--- config.mk ---
export PLATFORM = asap7
export DESIGN_NAME = reg8b_pair_reader_flat
export DESIGN_NICKNAME = d
export VERILOG_FILES = /design/src/rtl/neander_pkg.sv /design/src/rtl/reg8b_pair_reader_if.sv /design/src/rtl/reg8b_pair_reader.sv /design/src/flat_wrapper.sv
export SDC_FILE = /design/constraint.sdc
export NUM_CORES = 1
export LEC_CHECK = 0
export ABC_AREA = 1
export ABC_CLOCK_PERIOD_IN_PS = 350
export BUFFER_PORTS_ARGS = -buffer_cell BUFx2_ASAP7_75t_R
export CAP_MARGIN = 20
export CORE_ASPECT_RATIO = 0.7
export CORE_MARGIN = 1
export CORE_UTILIZATION = 49
export CORNER = WC
export DETAILED_ROUTE_END_ITERATION = 8
export PLACE_DENSITY_LB_ADDON = 0.2
export SLEW_MARGIN = 40
export SYNTH_ARGS = -nofsm -noshare
export SYNTH_HDL_FRONTEND = slang
export SYNTH_SLANG_ARGS = --single-unit
--- constraint.sdc ---
# times in ps, capacitances in fF
create_clock -name clk -period 350 [get_ports clk]
set_clock_uncertainty 5 [all_clocks]
set_input_delay 35 -clock clk [delete_from_list [all_inputs] [get_ports clk]]
set_output_delay 35 -clock clk [all_outputs]
set_load 0.5 [all_outputs]
--- src/rtl/neander_pkg.sv ---
// Shared definitions for the Neander register-pair datapath.
// The slot codes double as the dual register's load-enable encoding.
package neander_pkg;

    localparam logic [1:0] SLOT_NONE = 2'b00;
    localparam logic [1:0] SLOT_1    = 2'b01;
    localparam logic [1:0] SLOT_2    = 2'b10;
    localparam logic [1:0] SLOT_BOTH = 2'b11;

    typedef enum logic [1:0] {
        IDLE  = 2'd0,
        SEND1 = 2'd1,
        SEND2 = 2'd2
    } pair_state_t;

endpackage

--- src/rtl/reg8b_pair_reader_if.sv ---
// Pair-in / word-out handshake bundle for reg8b_pair_reader.
// The master modport is the reader block, and the slave modport is its surroundings.
interface reg8b_pair_reader_if #(
    parameter int DATA_WIDTH = 8
);
    logic                  in_valid;
    logic                  in_ready;
    logic [1:0]            in_mask;
    logic [DATA_WIDTH-1:0] data_in_1;
    logic [DATA_WIDTH-1:0] data_in_2;
    logic                  out_valid;
    logic                  out_ready;
    logic [1:0]            out_sel;
    logic [DATA_WIDTH-1:0] data_out;

    modport master (
        input  in_valid, in_mask, data_in_1, data_in_2, out_ready,
        output in_ready, out_valid, out_sel, data_out
    );

    modport slave (
        output in_valid, in_mask, data_in_1, data_in_2, out_ready,
        input  in_ready, out_valid, out_sel, data_out
    );
endinterface

--- src/rtl/reg8b_pair_reader.sv ---
// Serialises a buffered word pair onto a single slot-tagged output bus.
// FSM states:
//   state | meaning
//   IDLE  | no word pending, ready for a new pair
//   SEND1 | presenting buffered word 1 (out_sel = 01)
//   SEND2 | presenting buffered word 2 (out_sel = 10)
module reg8b_pair_reader
    import neander_pkg::*;
#(
    parameter int DATA_WIDTH = 8,
    parameter int CNT_WIDTH  = 8
) (
    input  logic                 clk,
    input  logic                 rst_n,
    reg8b_pair_reader_if.master  bus,
    output logic [CNT_WIDTH-1:0] words_sent
);

    pair_state_t           state;
    logic [DATA_WIDTH-1:0] buf_1;
    logic [DATA_WIDTH-1:0] buf_2;
    logic [1:0]            buf_mask;

    logic                  final_word;
    logic                  accept;
    logic                  xfer;
    pair_state_t           first_state;
    logic [1:0]            first_sel;
    logic [DATA_WIDTH-1:0] first_data;

    assign final_word   = (state == SEND2) || ((state == SEND1) && (buf_mask != SLOT_BOTH));
    assign bus.in_ready = (state == IDLE) || (final_word && bus.out_ready);
    assign accept       = bus.in_valid && bus.in_ready;
    assign xfer         = bus.out_valid && bus.out_ready;

    // Where a freshly accepted pair starts, taken straight from the input pins.
    always_comb begin
        first_state = IDLE;
        first_sel   = SLOT_NONE;
        first_data  = '0;
        case (bus.in_mask)
            SLOT_1, SLOT_BOTH: begin
                first_state = SEND1;
                first_sel   = SLOT_1;
                first_data  = bus.data_in_1;
            end
            SLOT_2: begin
                first_state = SEND2;
                first_sel   = SLOT_2;
                first_data  = bus.data_in_2;
            end
            default: ;
        endcase
    end

    always_ff @(posedge clk) begin
        if (!rst_n) begin
            state         <= IDLE;
            buf_1         <= '0;
            buf_2         <= '0;
            buf_mask      <= SLOT_NONE;
            bus.out_valid <= 1'b0;
            bus.out_sel   <= SLOT_NONE;
            bus.data_out  <= '0;
            words_sent    <= '0;
        end else begin
            if (xfer) begin
                words_sent <= words_sent + 1'b1;
            end
            if (accept) begin
                buf_1    <= bus.data_in_1;
                buf_2    <= bus.data_in_2;
                buf_mask <= bus.in_mask;
            end

            if ((state == SEND1) && xfer && (buf_mask == SLOT_BOTH)) begin
                state         <= SEND2;
                bus.out_valid <= 1'b1;
                bus.out_sel   <= SLOT_2;
                bus.data_out  <= buf_2;
            end else if (accept) begin
                // Covers both the idle accept and a pair chained onto the final word.
                state         <= first_state;
                bus.out_valid <= (first_state != IDLE);
                bus.out_sel   <= first_sel;
                bus.data_out  <= first_data;
            end else if (final_word && xfer) begin
                state         <= IDLE;
                bus.out_valid <= 1'b0;
                bus.out_sel   <= SLOT_NONE;
                bus.data_out  <= '0;
            end
        end
    end

endmodule

--- src/flat_wrapper.sv ---
// flat-port wrapper written by rule: the top's interface ports become plain ports
module reg8b_pair_reader_flat import neander_pkg::*;
#(
    parameter int DATA_WIDTH = 8,
    parameter int CNT_WIDTH  = 8
)
  (clk, rst_n, words_sent, bus_in_valid, bus_in_mask, bus_data_in_1, bus_data_in_2, bus_out_ready, bus_in_ready, bus_out_valid, bus_out_sel, bus_data_out);
  reg8b_pair_reader_if #(.DATA_WIDTH(DATA_WIDTH)) bus_i ();
  input  logic clk;
  input  logic rst_n;
  output logic [CNT_WIDTH-1:0] words_sent;
  input wire logic [$bits(bus_i.in_valid)-1:0] bus_in_valid;
  input wire logic [$bits(bus_i.in_mask)-1:0] bus_in_mask;
  input wire logic [$bits(bus_i.data_in_1)-1:0] bus_data_in_1;
  input wire logic [$bits(bus_i.data_in_2)-1:0] bus_data_in_2;
  input wire logic [$bits(bus_i.out_ready)-1:0] bus_out_ready;
  output wire logic [$bits(bus_i.in_ready)-1:0] bus_in_ready;
  output wire logic [$bits(bus_i.out_valid)-1:0] bus_out_valid;
  output wire logic [$bits(bus_i.out_sel)-1:0] bus_out_sel;
  output wire logic [$bits(bus_i.data_out)-1:0] bus_data_out;
  assign bus_i.in_valid = bus_in_valid;
  assign bus_i.in_mask = bus_in_mask;
  assign bus_i.data_in_1 = bus_data_in_1;
  assign bus_i.data_in_2 = bus_data_in_2;
  assign bus_i.out_ready = bus_out_ready;
  assign bus_in_ready = bus_i.in_ready;
  assign bus_out_valid = bus_i.out_valid;
  assign bus_out_sel = bus_i.out_sel;
  assign bus_data_out = bus_i.data_out;
  reg8b_pair_reader #(.DATA_WIDTH(DATA_WIDTH), .CNT_WIDTH(CNT_WIDTH)) u_core (.clk(clk), .rst_n(rst_n), .bus(bus_i), .words_sent(words_sent));
endmodule
# --- Word-level counts from Yosys, hierarchy flattened ---
# Index checks and enable logic that the tools add are counted.
op_classes:
  add_sub_neg: 1
  n_mul: 0
  div_mod_pow: 0
  n_lt_le_gt_ge: 0
  eq_ne: 7
  n_shift: 0
  muxes: 11
  n_bitwise: 1
  reduce_logical: 15
op_table:
  columns: ["op", "n"]
  rows:
  - ["8-bit two-way mux", 3]
  - ["8-bit one-hot mux with 2 select lines", 1]
  - ["8-bit by 1-bit adder with 8-bit output, second input constant", 1]
  - ["2-bit == test, second input constant", 4]
  - ["1-bit logical AND", 7]
  - ["2-bit two-way mux", 3]
  - ["2-bit by 1-bit == test with 1-bit output, second input constant", 2]
  - ["2-bit one-hot mux with 2 select lines", 1]
  - ["2-bit nonzero test", 2]
  - ["2-bit OR reduction", 2]
  - ["1-bit two-way mux", 3]
  - ["3-bit nonzero test", 1]
  - ["2-bit logical NOT", 1]
  - ["1-bit logical OR", 2]
  - ["2-bit != test, second input constant", 1]
  - ["1-bit inverter", 1]
word_totals:
  ff_bits: 29
  latch_bits: 0
  ramBits: 0
  romBits: 0
  in_bits: 22
  out_inout_bits: 20
  wordCells: 42
  mem_count: 0

# --- Logic depth before layout (Yosys ltp) ---
# Gate-level depths: netlist of run 1.
depth:
  word_depth: 8
  depth_mapped: 9
  mapped_depth_nobuf: 8

# --- Worst setup path after synthesis of run 1 ---
# OpenSTA, ideal clock, no wires.
synth_path:
  kind: "reg-to-reg"
  startpoint: "reg u_core.bus.out_sel[0] (netlist name)"
  endpoint: "reg u_core.buf_2[5]"
  setup_time_ps: 28.2
  arrival_ps: 344.8
  required_time_ps: 316.8
  slack_ps: -28.0
  path_stages_with_launch: 9
  path_buffers: 1
  synth_period_minus_slack_ps: 378.0
  path_cell_list: "DFFHQNx1 -> INVx2 -> NOR2x1 -> AOI21x1 -> OAI21x1 -> NAND2x2 -> BUFx6f -> AOI21x1 -> OA21x2"
synth_rtl:
  columns: ["item", "line_no", "source"]
  rows:
  - ["to (signal assigned)", "reg8b_pair_reader.sv:72", "buf_2 <= bus.data_in_2;"]
  - ["to (decl)", "reg8b_pair_reader.sv:21", "logic [DATA_WIDTH-1:0] buf_2;"]

# --- Worst setup path after layout of run 1 ---
layout_path:
  startpoint: "reg u_core.state[1]"
  endpoint: "reg u_core.bus.out_sel[0] (netlist name)"
layout_via:
  elab_chain_cells: 7
  elab_cells_between_ends: 14
  cone_classes: "2 x eq/ne; 1 x mux; 11 x reduce/logical"
layout_rtl:
  columns: ["item", "line_no", "source"]
  rows:
  - ["from (decl)", "reg8b_pair_reader.sv:19", "pair_state_t state;"]
  - ["from (signal assigned)", "reg8b_pair_reader.sv:83", "state <= first_state;"]
  - ["2-bit by 1-bit == test with 1-bit output", "reg8b_pair_reader.sv:31, reg8b_pair_reader.sv:76", null]
  - ["1-bit logical AND", "reg8b_pair_reader.sv:31", "assign final_word = (state == SEND2) || ((state == SEND1) && (buf_mask != SLOT_BOTH));"]
  - ["1-bit logical OR", "reg8b_pair_reader.sv:31", null]
  - ["1-bit logical AND", "reg8b_pair_reader.sv:32", "assign bus.in_ready = (state == IDLE) || (final_word && bus.out_ready);"]
  - ["1-bit logical OR", "reg8b_pair_reader.sv:32", null]
  - ["1-bit logical AND", "reg8b_pair_reader.sv:33", "assign accept = bus.in_valid && bus.in_ready;"]
  - ["2-bit two-way mux / 2-bit nonzero test (equally long branches)", null, null]
# Several ways; a longest one is shown, not always the timed one.
# A chain may end at the register's enable or synchronous reset.

==> flow_metrics.env, run 1 <==
export IMPL_outcome="complete, but fails checks"
export IMPL_failed_checks="setup timing"
export IMPL_drt_total_wl_um=433
export IMPL_path_clk_slew_ps=43
export IMPL_via_count=1730
export IMPL_layout_drive_gt1_share=0.451
export IMPL_port_buffers=41
export IMPL_fillers=234
export IMPL_fin_crit_sh=1.10
export IMPL_m3_usage=0.142
export IMPL_ys_ff_latch=29
export IMPL_layout_commonest_cell="BUFx2"
export IMPL_dr_pass1_iters=2
export IMPL_finalHoldViolCount=0
export IMPL_cp_max_fo=5
export IMPL_maxSlewViolCount=0
export IMPL_worst_slew_pin_slew_ps=178
export IMPL_die_w_um=10.1
export IMPL_dp_hpwl_um=333
export IMPL_use_m2=0.160
export IMPL_grt_start_max_net_pins=21
export IMPL_coreArea_um2=43.2
export IMPL_setup_tns_ps=-670
export IMPL_timing_final_crit_period_ps=386
export IMPL_setup_viol=22
export IMPL_grt_use_total=0.0734
export IMPL_seq_area_frac_synth=0.379
export IMPL_holdPathStages=3
export IMPL_finalInstanceArea_um2=29.8
export IMPL_cts_tree="built"
export IMPL_synth_avg_cell_area_um2=0.130
export IMPL_max_slew_margin=0.444
export IMPL_htreeDepth=2
export IMPL_critPathRequiredTime_ps=398
export IMPL_p_leak_nw=358
export IMPL_drt_initial_drc_count=24
export IMPL_viasPerCell=6.05
export IMPL_start_kind="register"
export IMPL_rsz0062_at_grt="yes"
export IMPL_remaining_drc_errors=0
export IMPL_nets=267
export IMPL_numClockSinks=29
export IMPL_cap_violations=0
export IMPL_end_kind="register"
export IMPL_numCtsBuffers=5
export IMPL_grt_pass1_vias=1673
export IMPL_synth_cell_types=21
export IMPL_mostFrequentLayoutCells="75 x BUFx2, 32 x AOI21x1, 29 x DFFHQNx1, 20 x INVx1, 17 x NOR2x1"
export IMPL_postRouteAntennaNets=0
export IMPL_setup_ws_ps=-36.1
export IMPL_grt_pass1_wl_um=720
export IMPL_powerDensity_nw_per_um2=5630
export IMPL_place_gp_congestion=0.552
export IMPL_antennaDiodeCount=0
export IMPL_clk_latency_ps=72
export IMPL_syn_nets=193
export IMPL_start_util=0.517
export IMPL_die_y_um=7.64
export IMPL_crit_type="register to register"
export IMPL_cts_root_buf="BUFx2"
export IMPL_ys_warn_count=1
export IMPL_top_usage_layer="M2"
export IMPL_synth_cells=171
export IMPL_cts_buffer_depth=2
export IMPL_hold_path_class="primary input to register"
export IMPL_syn_area_um2=22.3
export IMPL_die_area_um2=76.9
export IMPL_wire_per_inst_um=1.51
export IMPL_area_delta_synth_final_pct=33.6
export IMPL_globalRoute_totalOverflow=0
export IMPL_max_vdd_ir_drop_uv=2350
export IMPL_pre_cts_ws_ps=-11.7
export IMPL_fmax_ghz=2.59
export IMPL_place_area_um2=27.0
export IMPL_ios=42
export IMPL_cp_data_arrival_time_ps=434
export IMPL_reg2reg_depth=9
export IMPL_p_total_w=0.000168
export IMPL_rows=20
export IMPL_grtUsagem4=0.0321
-- final cells by class --
cell class,instances,area (um2),share of cell area
multi-input combinational,107,12.4,0.416
sequential,29,8.46,0.284
timing repair buffer,75,5.88,0.197
inverter,26,1.25,0.0421
tap,40,1.17,0.0392
clock buffer,8,0.583,0.0196
timing repair inverter,1,0.0583,0.00196
-- kinds of logic (layout without fill, tap and decap cells) --
family                 after synthesis  count (layout)  share of synthesized area
AOI/OAI and AO/OA                   58              58                      0.295
and+or+nand+nor                     49              49                      0.228
buffers and inverters               35             110                     0.0974
DFF                                 29              29                      0.379
-- metal layers --
metal | wire [um] | vias up
M7 | 0 | -
M6 | 0 | 0
M5 | 19 | 0
M4 | 37 | 28
M3 | 203 | 89
M2 | 173 | 908
M1 | - | 705
-- path summary, 6_finish.rpt --
kind / startpoint / end / slack, ps
worst max-delay path: u_core.state[1]$_SDFFE_PN0P_ / u_core.bus.out_sel[0]$_SDFFE_PP0P_ / -36
worst min-delay path: bus_in_valid / u_core.buf_mask[0]$_SDFFE_PN0P_ / 10
worst max register to register: u_core.state[1]$_SDFFE_PN0P_ / u_core.bus.out_sel[0]$_SDFFE_PP0P_ / -36
worst min register to register: u_core.words_sent[4]$_SDFFE_PN0P_ / u_core.words_sent[4]$_SDFFE_PN0P_ / 91
-- flip-flops by register name (all words and copies together) (netlist names) --
register	flops
u_core.buf_mask	2
u_core.bus.out_valid	1
u_core.bus.out_sel	1
u_core.words_sent	8
u_core.buf_2	8
u_core.state	1
u_core.bus.data_out	8
-- worst max-delay path: stages (launching register included) --
cell and delay [ps]:
DFFHQNx1 103, INVx2 25, NOR2x1 21, AOI21x1 28
OAI21x1 27, BUFx3 35, AOI21x1 31, BUFx3 48
NAND3x1 22, AOI21x1 20
-- per-stage QoR --
stage / util / hold WS (ps) / instances
floorplan: - / 41.9 / 171
global placement: 0.625 / 73.9 / 259
detailed placement: 0.625 / 74.1 / 259
CTS: 0.679 / 6.88 / 283
global route: 0.690 / 3.97 / 286
finish: 0.690 / 9.75 / 286
-- cells in the mapped netlist (all sizes together) --
master | instances | share of area
AO22 | 8 | 0.047
OR4 | 1 | 0.0046
AND2 | 3 | 0.012
AO21 | 6 | 0.024
INV | 26 | 0.055
NAND3 | 10 | 0.072
OAI21 | 3 | 0.016
NOR2 | 17 | 0.067
DFFHQN | 29 | 0.38
AOI21 | 32 | 0.17
BUF | 9 | 0.043
NAND2 | 11 | 0.046
AND3 | 5 | 0.020
OA21 | 9 | 0.041
OR2 | 2 | 0.0078
-- power breakdown --
group	internal, W	switching (W)
combinational	0.0000189	0.0000201
sequential	0.0000827	0.00000287
clock	0.0000178	0.0000248
-- repair_timing --
item	in CTS	in global routing
setup endpoints to repair	22	23
pin swaps	10	1
gates resized for setup	8	2
hold endpoints to repair	16	0
gates cloned	3	0
hold buffers	10	0
setup buffers	3	3
Note: power is estimated with default switching activity, not from simulation.
==> run 2: changes to the inputs <==
--- a/config.mk
+++ b/config.mk
@@ -9,9 +9,11 @@
 export ABC_CLOCK_PERIOD_IN_PS = 350
 export BUFFER_PORTS_ARGS = -buffer_cell BUFx2_ASAP7_75t_R
 export CAP_MARGIN = 20
+export CELL_PAD_IN_SITES_DETAIL_PLACEMENT = 0
+export CELL_PAD_IN_SITES_GLOBAL_PLACEMENT = 1
 export CORE_ASPECT_RATIO = 0.7
 export CORE_MARGIN = 1
-export CORE_UTILIZATION = 49
+export CORE_UTILIZATION = 38
 export CORNER = WC
 export DETAILED_ROUTE_END_ITERATION = 8
 export PLACE_DENSITY_LB_ADDON = 0.2
==> flow_metrics.env, run 2 (synthesis gave the netlist of run 1 again) <==
export IMPL_grt_use_total=0.0614
export IMPL_p_leak_nw=360
export IMPL_finalNonFillerCells=293
export IMPL_wl_m4_um=40
export IMPL_powerDensity_nw_per_um2=6060
export IMPL_fin_crit_sh=1.07
export IMPL_numCtsBuffers=5
export IMPL_hold_path_class="primary input to register"
export IMPL_dp_hpwl_um=327
export IMPL_area_delta_synth_final_pct=32.6
export IMPL_nets=268
export IMPL_clk_latency_ps=75
export IMPL_reg2reg_from="u_core.bus.out_sel[0]$_SDFFE_PP0P_"
export IMPL_crit_type="register to register"
export IMPL_end_kind="register"
export IMPL_multi_input_area_um2=11.7
export IMPL_globalRoute_totalOverflow=0
export IMPL_holdPathStages=3
export IMPL_fmax_ghz=2.66
export IMPL_grt_pass1_vias=1631
export IMPL_critPathRequiredTime_ps=397
export IMPL_place_gp_congestion=0.543
export IMPL_coreArea_um2=56.7
export IMPL_layout_drive_gt1_share=0.425
export IMPL_path_clk_slew_ps=46
export IMPL_regArea_um2=8.46
export IMPL_finalHoldViolCount=0
export IMPL_cts_root_buf="BUFx2"
export IMPL_postRouteAntennaNets=0
export IMPL_pre_cts_ws_ps=-6.97
export IMPL_post_route_util=0.521
export IMPL_cts_tree="built"
export IMPL_cap_violations=0
export IMPL_htreeDepth=2
export IMPL_setup_ws_ps=-25.7
export IMPL_rsz0062_at_grt="yes"
export IMPL_mostFrequentLayoutCells="72 x BUFx2, 32 x AOI21x1, 29 x DFFHQNx1, 21 x INVx1, 17 x NOR2x1"
export IMPL_dp_cells=266
export IMPL_cts_buffer_depth=2
export IMPL_drt_total_wl_um=437
export IMPL_die_area_um2=93.8
export IMPL_via_count=1665
export IMPL_wirelength_m2_um=192
export IMPL_setup_viol=23
export IMPL_top_regs="u_core.buf_2: 8 flops, u_core.bus.data_out: 8 flops, u_core.words_sent: 8 flops"
export IMPL_rows=23
export IMPL_cp_data_arrival_time_ps=422
export IMPL_min_to="u_core.bus.out_valid$_SDFFE_PN0P_"
export IMPL_layout_commonest_cell="BUFx2"
export IMPL_numClockSinks=29
export IMPL_p_total_w=0.000179
export IMPL_reg2reg_depth=9
export IMPL_port_buffers=41
export IMPL_cp_max_fo=5
export IMPL_outcome="complete, but fails checks"
export IMPL_viasPerCell=5.68
export IMPL_antennaDiodeCount=0
export IMPL_max_slew_margin=0.480
export IMPL_regToRegEndpoint="u_core.buf_mask[1]$_SDFFE_PN0P_"
export IMPL_dr_pass1_iters=2
export IMPL_fillers=307
export IMPL_remaining_drc_errors=0
export IMPL_start_kind="register"
export IMPL_drt_initial_drc_count=46
export IMPL_ios=42
export IMPL_rrSetupSlack_ps=-26
export IMPL_m3_length_um=180
export IMPL_worst_slew_pin_slew_ps=166
export IMPL_max_vdd_ir_drop_uv=2440
export IMPL_maxSlewViolCount=0
export IMPL_die_w_um=11.2
export IMPL_start_util=0.393
export IMPL_failed_checks="setup timing"
export IMPL_grt_start_max_net_pins=20
export IMPL_hp_start="bus_in_mask[0]"
export IMPL_timing_final_crit_period_ps=376
export IMPL_wire_per_inst_um=1.49
export IMPL_die_y_um=8.41
export IMPL_grt_pass1_wl_um=711
-- run 2: worst max path at each step --
stage                                                   from                             endpoint
final                     u_core.bus.out_sel[0]$_SDFFE_PP0P_      u_core.buf_mask[1]$_SDFFE_PN0P_
after global routing            u_core.state[1]$_SDFFE_PN0P_                         bus_in_ready
after CTS                 u_core.bus.out_sel[0]$_SDFFE_PP0P_                         bus_in_ready
after detailed placement        u_core.state[1]$_SDFFE_PN0P_      u_core.buf_mask[1]$_SDFFE_PN0P_
after global placement          u_core.state[1]$_SDFFE_PN0P_  u_core.bus.data_out[5]$_SDFFE_PN0P_
after floorplan           u_core.bus.out_sel[0]$_SDFFE_PP0P_         u_core.buf_2[0]$_SDFFE_PN0P_
-- run 2: repair_timing --
action | CTS | global route
cloned | 3 | 0
setup buffers | 3 | 2
setup endpoints to repair | 20 | 22
hold endpoints to repair | 16 | 1
pin swaps | 3 | 1
hold buffers | 10 | 1
gates resized for setup | 9 | 1
-- run 2: final cells by class --
class / instances / area share
inverters: 26 / 0.0419
multi-input cells: 107 / 0.395
clock buffers: 8 / 0.0271
repair buffers: 77 / 0.205
well taps: 46 / 0.0454
flip-flops and latches: 29 / 0.286
-- run 2: layer usage --
| layer | global-route usage | part of all wire |
|---|---|---|
| M4 | 0.0302 | 0.092 |
| M2 | 0.143 | 0.44 |
| M7 | 0 | 0 |
| M6 | 0 | 0 |
| M5 | 0.0253 | 0.053 |
| M3 | 0.104 | 0.41 |
-- run 2: worst max-delay path: stages, from the launching register on --
cell and delay, ps:
DFFHQNx1 102, INVx2 20, NOR2x1 20, AOI21x1 22, OAI21x1 28, BUFx3 36, NAND2x2 25, BUFx6f 37
AO21x1 36, AOI21x1 19
-- run 2: power by group --
group          switching [W]  internal [W]
combinational      0.0000186     0.0000188
sequential        0.00000284     0.0000826
clock              0.0000271     0.0000287
-- run 2: through the flow --
stage	hold slack [ps]	instance area (um2)	setup TNS, ps
after CTS	0.985	29.3	-528
after floorplan	41.9	22.5	-376
final	6.30	29.6	-457
after detailed placement	74.2	27.1	-78.9
after global placement	73.9	27.1	-15.8
after global routing	4.20	29.6	-737
==> run 3: changes to the inputs <==
--- a/config.mk
+++ b/config.mk
@@ -17,7 +17,8 @@
 export CORNER = WC
 export DETAILED_ROUTE_END_ITERATION = 8
 export PLACE_DENSITY_LB_ADDON = 0.2
-export SLEW_MARGIN = 40
+export RECOVER_POWER = 100
+export SLEW_MARGIN = 30
 export SYNTH_ARGS = -nofsm -noshare
 export SYNTH_HDL_FRONTEND = slang
 export SYNTH_SLANG_ARGS = --single-unit
==> flow_metrics.env, run 3 (synthesis gave the netlist of run 1 again) <==
export IMPL_layout_commonest_cell="BUFx2"
export IMPL_mostFrequentLayoutCells="72 x BUFx2, 32 x AOI21x1, 29 x DFFHQNx1, 22 x INVx1, 17 x NOR2x1"
export IMPL_dr_pass1_iters=2
export IMPL_fmax_ghz=2.66
export IMPL_place_area_um2=27.1
export IMPL_setup_ws_ps=-25.7
export IMPL_rows=23
export IMPL_finalHoldViolCount=0
export IMPL_grt_pass1_wl_um=711
export IMPL_cts_buffer_depth=2
export IMPL_crit_path_end="u_core.buf_mask[1]$_SDFFE_PN0P_"
export IMPL_finalNonFillerCells=293
export IMPL_die_area_um2=93.8
export IMPL_numCtsBuffers=5
export IMPL_max_slew_margin=0.480
export IMPL_max_vdd_ir_drop_uv=2440
export IMPL_nets=268
export IMPL_cts_root_buf="BUFx2"
export IMPL_area_delta_synth_final_pct=32.5
export IMPL_finalInstanceArea_um2=29.5
export IMPL_path_clk_slew_ps=46
export IMPL_post_route_util=0.521
export IMPL_rsz0062_at_grt="yes"
export IMPL_regToRegEndpoint="u_core.buf_mask[1]$_SDFFE_PN0P_"
export IMPL_p_leak_nw=359
export IMPL_globalRoute_totalOverflow=0
export IMPL_fin_crit_sh=1.07
export IMPL_drt_initial_drc_count=46
export IMPL_wirelength_m2_um=192
export IMPL_grt_start_max_net_pins=20
export IMPL_m3_length_um=180
export IMPL_viasPerCell=5.68
export IMPL_wl_m4_um=40
export IMPL_die_w_um=11.2
export IMPL_timing_final_crit_period_ps=376
export IMPL_whs_ps=6.30
export IMPL_worst_slew_pin_slew_ps=166
export IMPL_place_gp_congestion=0.543
export IMPL_port_buffers=41
export IMPL_crit_type="register to register"
export IMPL_setup_viol=23
export IMPL_dp_hpwl_um=327
export IMPL_outcome="complete, but fails checks"
export IMPL_grt_pass1_vias=1631
export IMPL_numClockSinks=29
export IMPL_die_y_um=8.41
export IMPL_hold_path_class="primary input to register"
export IMPL_rrSetupSlack_ps=-26
export IMPL_reg2reg_depth=9
export IMPL_maxSlewViolCount=0
export IMPL_cp_data_arrival_time_ps=422
export IMPL_cts_tree="built"
export IMPL_remaining_drc_errors=0
export IMPL_start_kind="register"
export IMPL_critPathRequiredTime_ps=397
export IMPL_antennaDiodeCount=0
export IMPL_wire_per_inst_um=1.49
export IMPL_coreArea_um2=56.7
export IMPL_ios=42
export IMPL_via_count=1665
export IMPL_cp_max_fo=5
export IMPL_clk_latency_ps=75
export IMPL_drt_total_wl_um=437
export IMPL_end_kind="register"
export IMPL_grt_use_total=0.0614
export IMPL_start_util=0.393
export IMPL_powerDensity_nw_per_um2=6060
export IMPL_reg2reg_from="u_core.bus.out_sel[0]$_SDFFE_PP0P_"
export IMPL_top_regs="u_core.buf_2: 8 flops, u_core.bus.data_out: 8 flops, u_core.words_sent: 8 flops"
export IMPL_worstSetupStartpoint="u_core.bus.out_sel[0]$_SDFFE_PP0P_"
export IMPL_cap_violations=0
export IMPL_p_total_w=0.000179
export IMPL_postRouteAntennaNets=0
export IMPL_failed_checks="setup timing"
export IMPL_layout_drive_gt1_share=0.421
export IMPL_htreeDepth=2
export IMPL_dp_cells=266
run 3: report_power, final:
| group | internal [W] | leakage (nW) | switching [W] |
|---|---|---|---|
| logic | 0.0000188 | 269 | 0.0000186 |
| registers | 0.0000826 | 77.8 | 0.00000279 |
| clock network | 0.0000287 | 12.7 | 0.0000271 |
| total | 0.000130 | 359 | 0.0000484 |
run 3: critical path: stages, from the launching register on:
cell	delay [ps]
DFFHQNx1	102
INVx2	20
NOR2x1	20
AOI21x1	22
OAI21x1	28
BUFx3	36
NAND2x2	25
BUFx6f	37
AO21x1	36
AOI21x1	19
run 3: final cells by class:
class                      count  area [um2]
fill                         308        27.1
multi-input combinational    107        11.7
sequential                    29        8.46
timing repair buffer          77        6.05
tap                           46        1.34
inverter                      26        1.22
clock buffer                   8       0.802
run 3: how the worst min path moves through the flow:
stage               cells past startpoint              from                                end  slack (ps)
detailed placement                      2  bus_data_in_2[2]       u_core.buf_2[2]$_SDFFE_PN0P_          74
CTS                                     3      bus_in_valid    u_core.buf_mask[0]$_SDFFE_PN0P_           1
floorplan                               2    bus_in_mask[1]  u_core.bus.out_valid$_SDFFE_PN0P_          42
finish                                  3    bus_in_mask[0]  u_core.bus.out_valid$_SDFFE_PN0P_           6
global route                            3  bus_data_in_2[7]       u_core.buf_2[7]$_SDFFE_PN0P_           4
global placement                        2  bus_data_in_2[2]       u_core.buf_2[2]$_SDFFE_PN0P_          74
run 3: repair_timing:
item | 4_1_cts | 5_1_grt
cloned | 3 | 0
pin swaps | 3 | 1
endpoints found under the setup margin | 20 | 22
gates resized for setup | 9 | 1
endpoints found under the hold margin | 16 | 1
hold buffers | 10 | 1
setup buffers | 3 | 2
run 3: stage by stage:
step           TNS, ps  setup slack, ps
6_report          -457            -25.7
2_1_floorplan     -376            -23.5
5_1_grt           -737            -38.7
4_1_cts           -528            -29.9
3_5_place_dp     -78.9            -6.97
3_3_place_gp     -15.8            -3.71
run 3: per-layer routing:
metal,up-vias,global-route usage,share of wire
M2,845,0.143,0.44
M5,0,0.0253,0.053
M1,710,-,-
M7,-,0,0
M6,0,0,0
M4,29,0.0302,0.092
M3,81,0.104,0.41
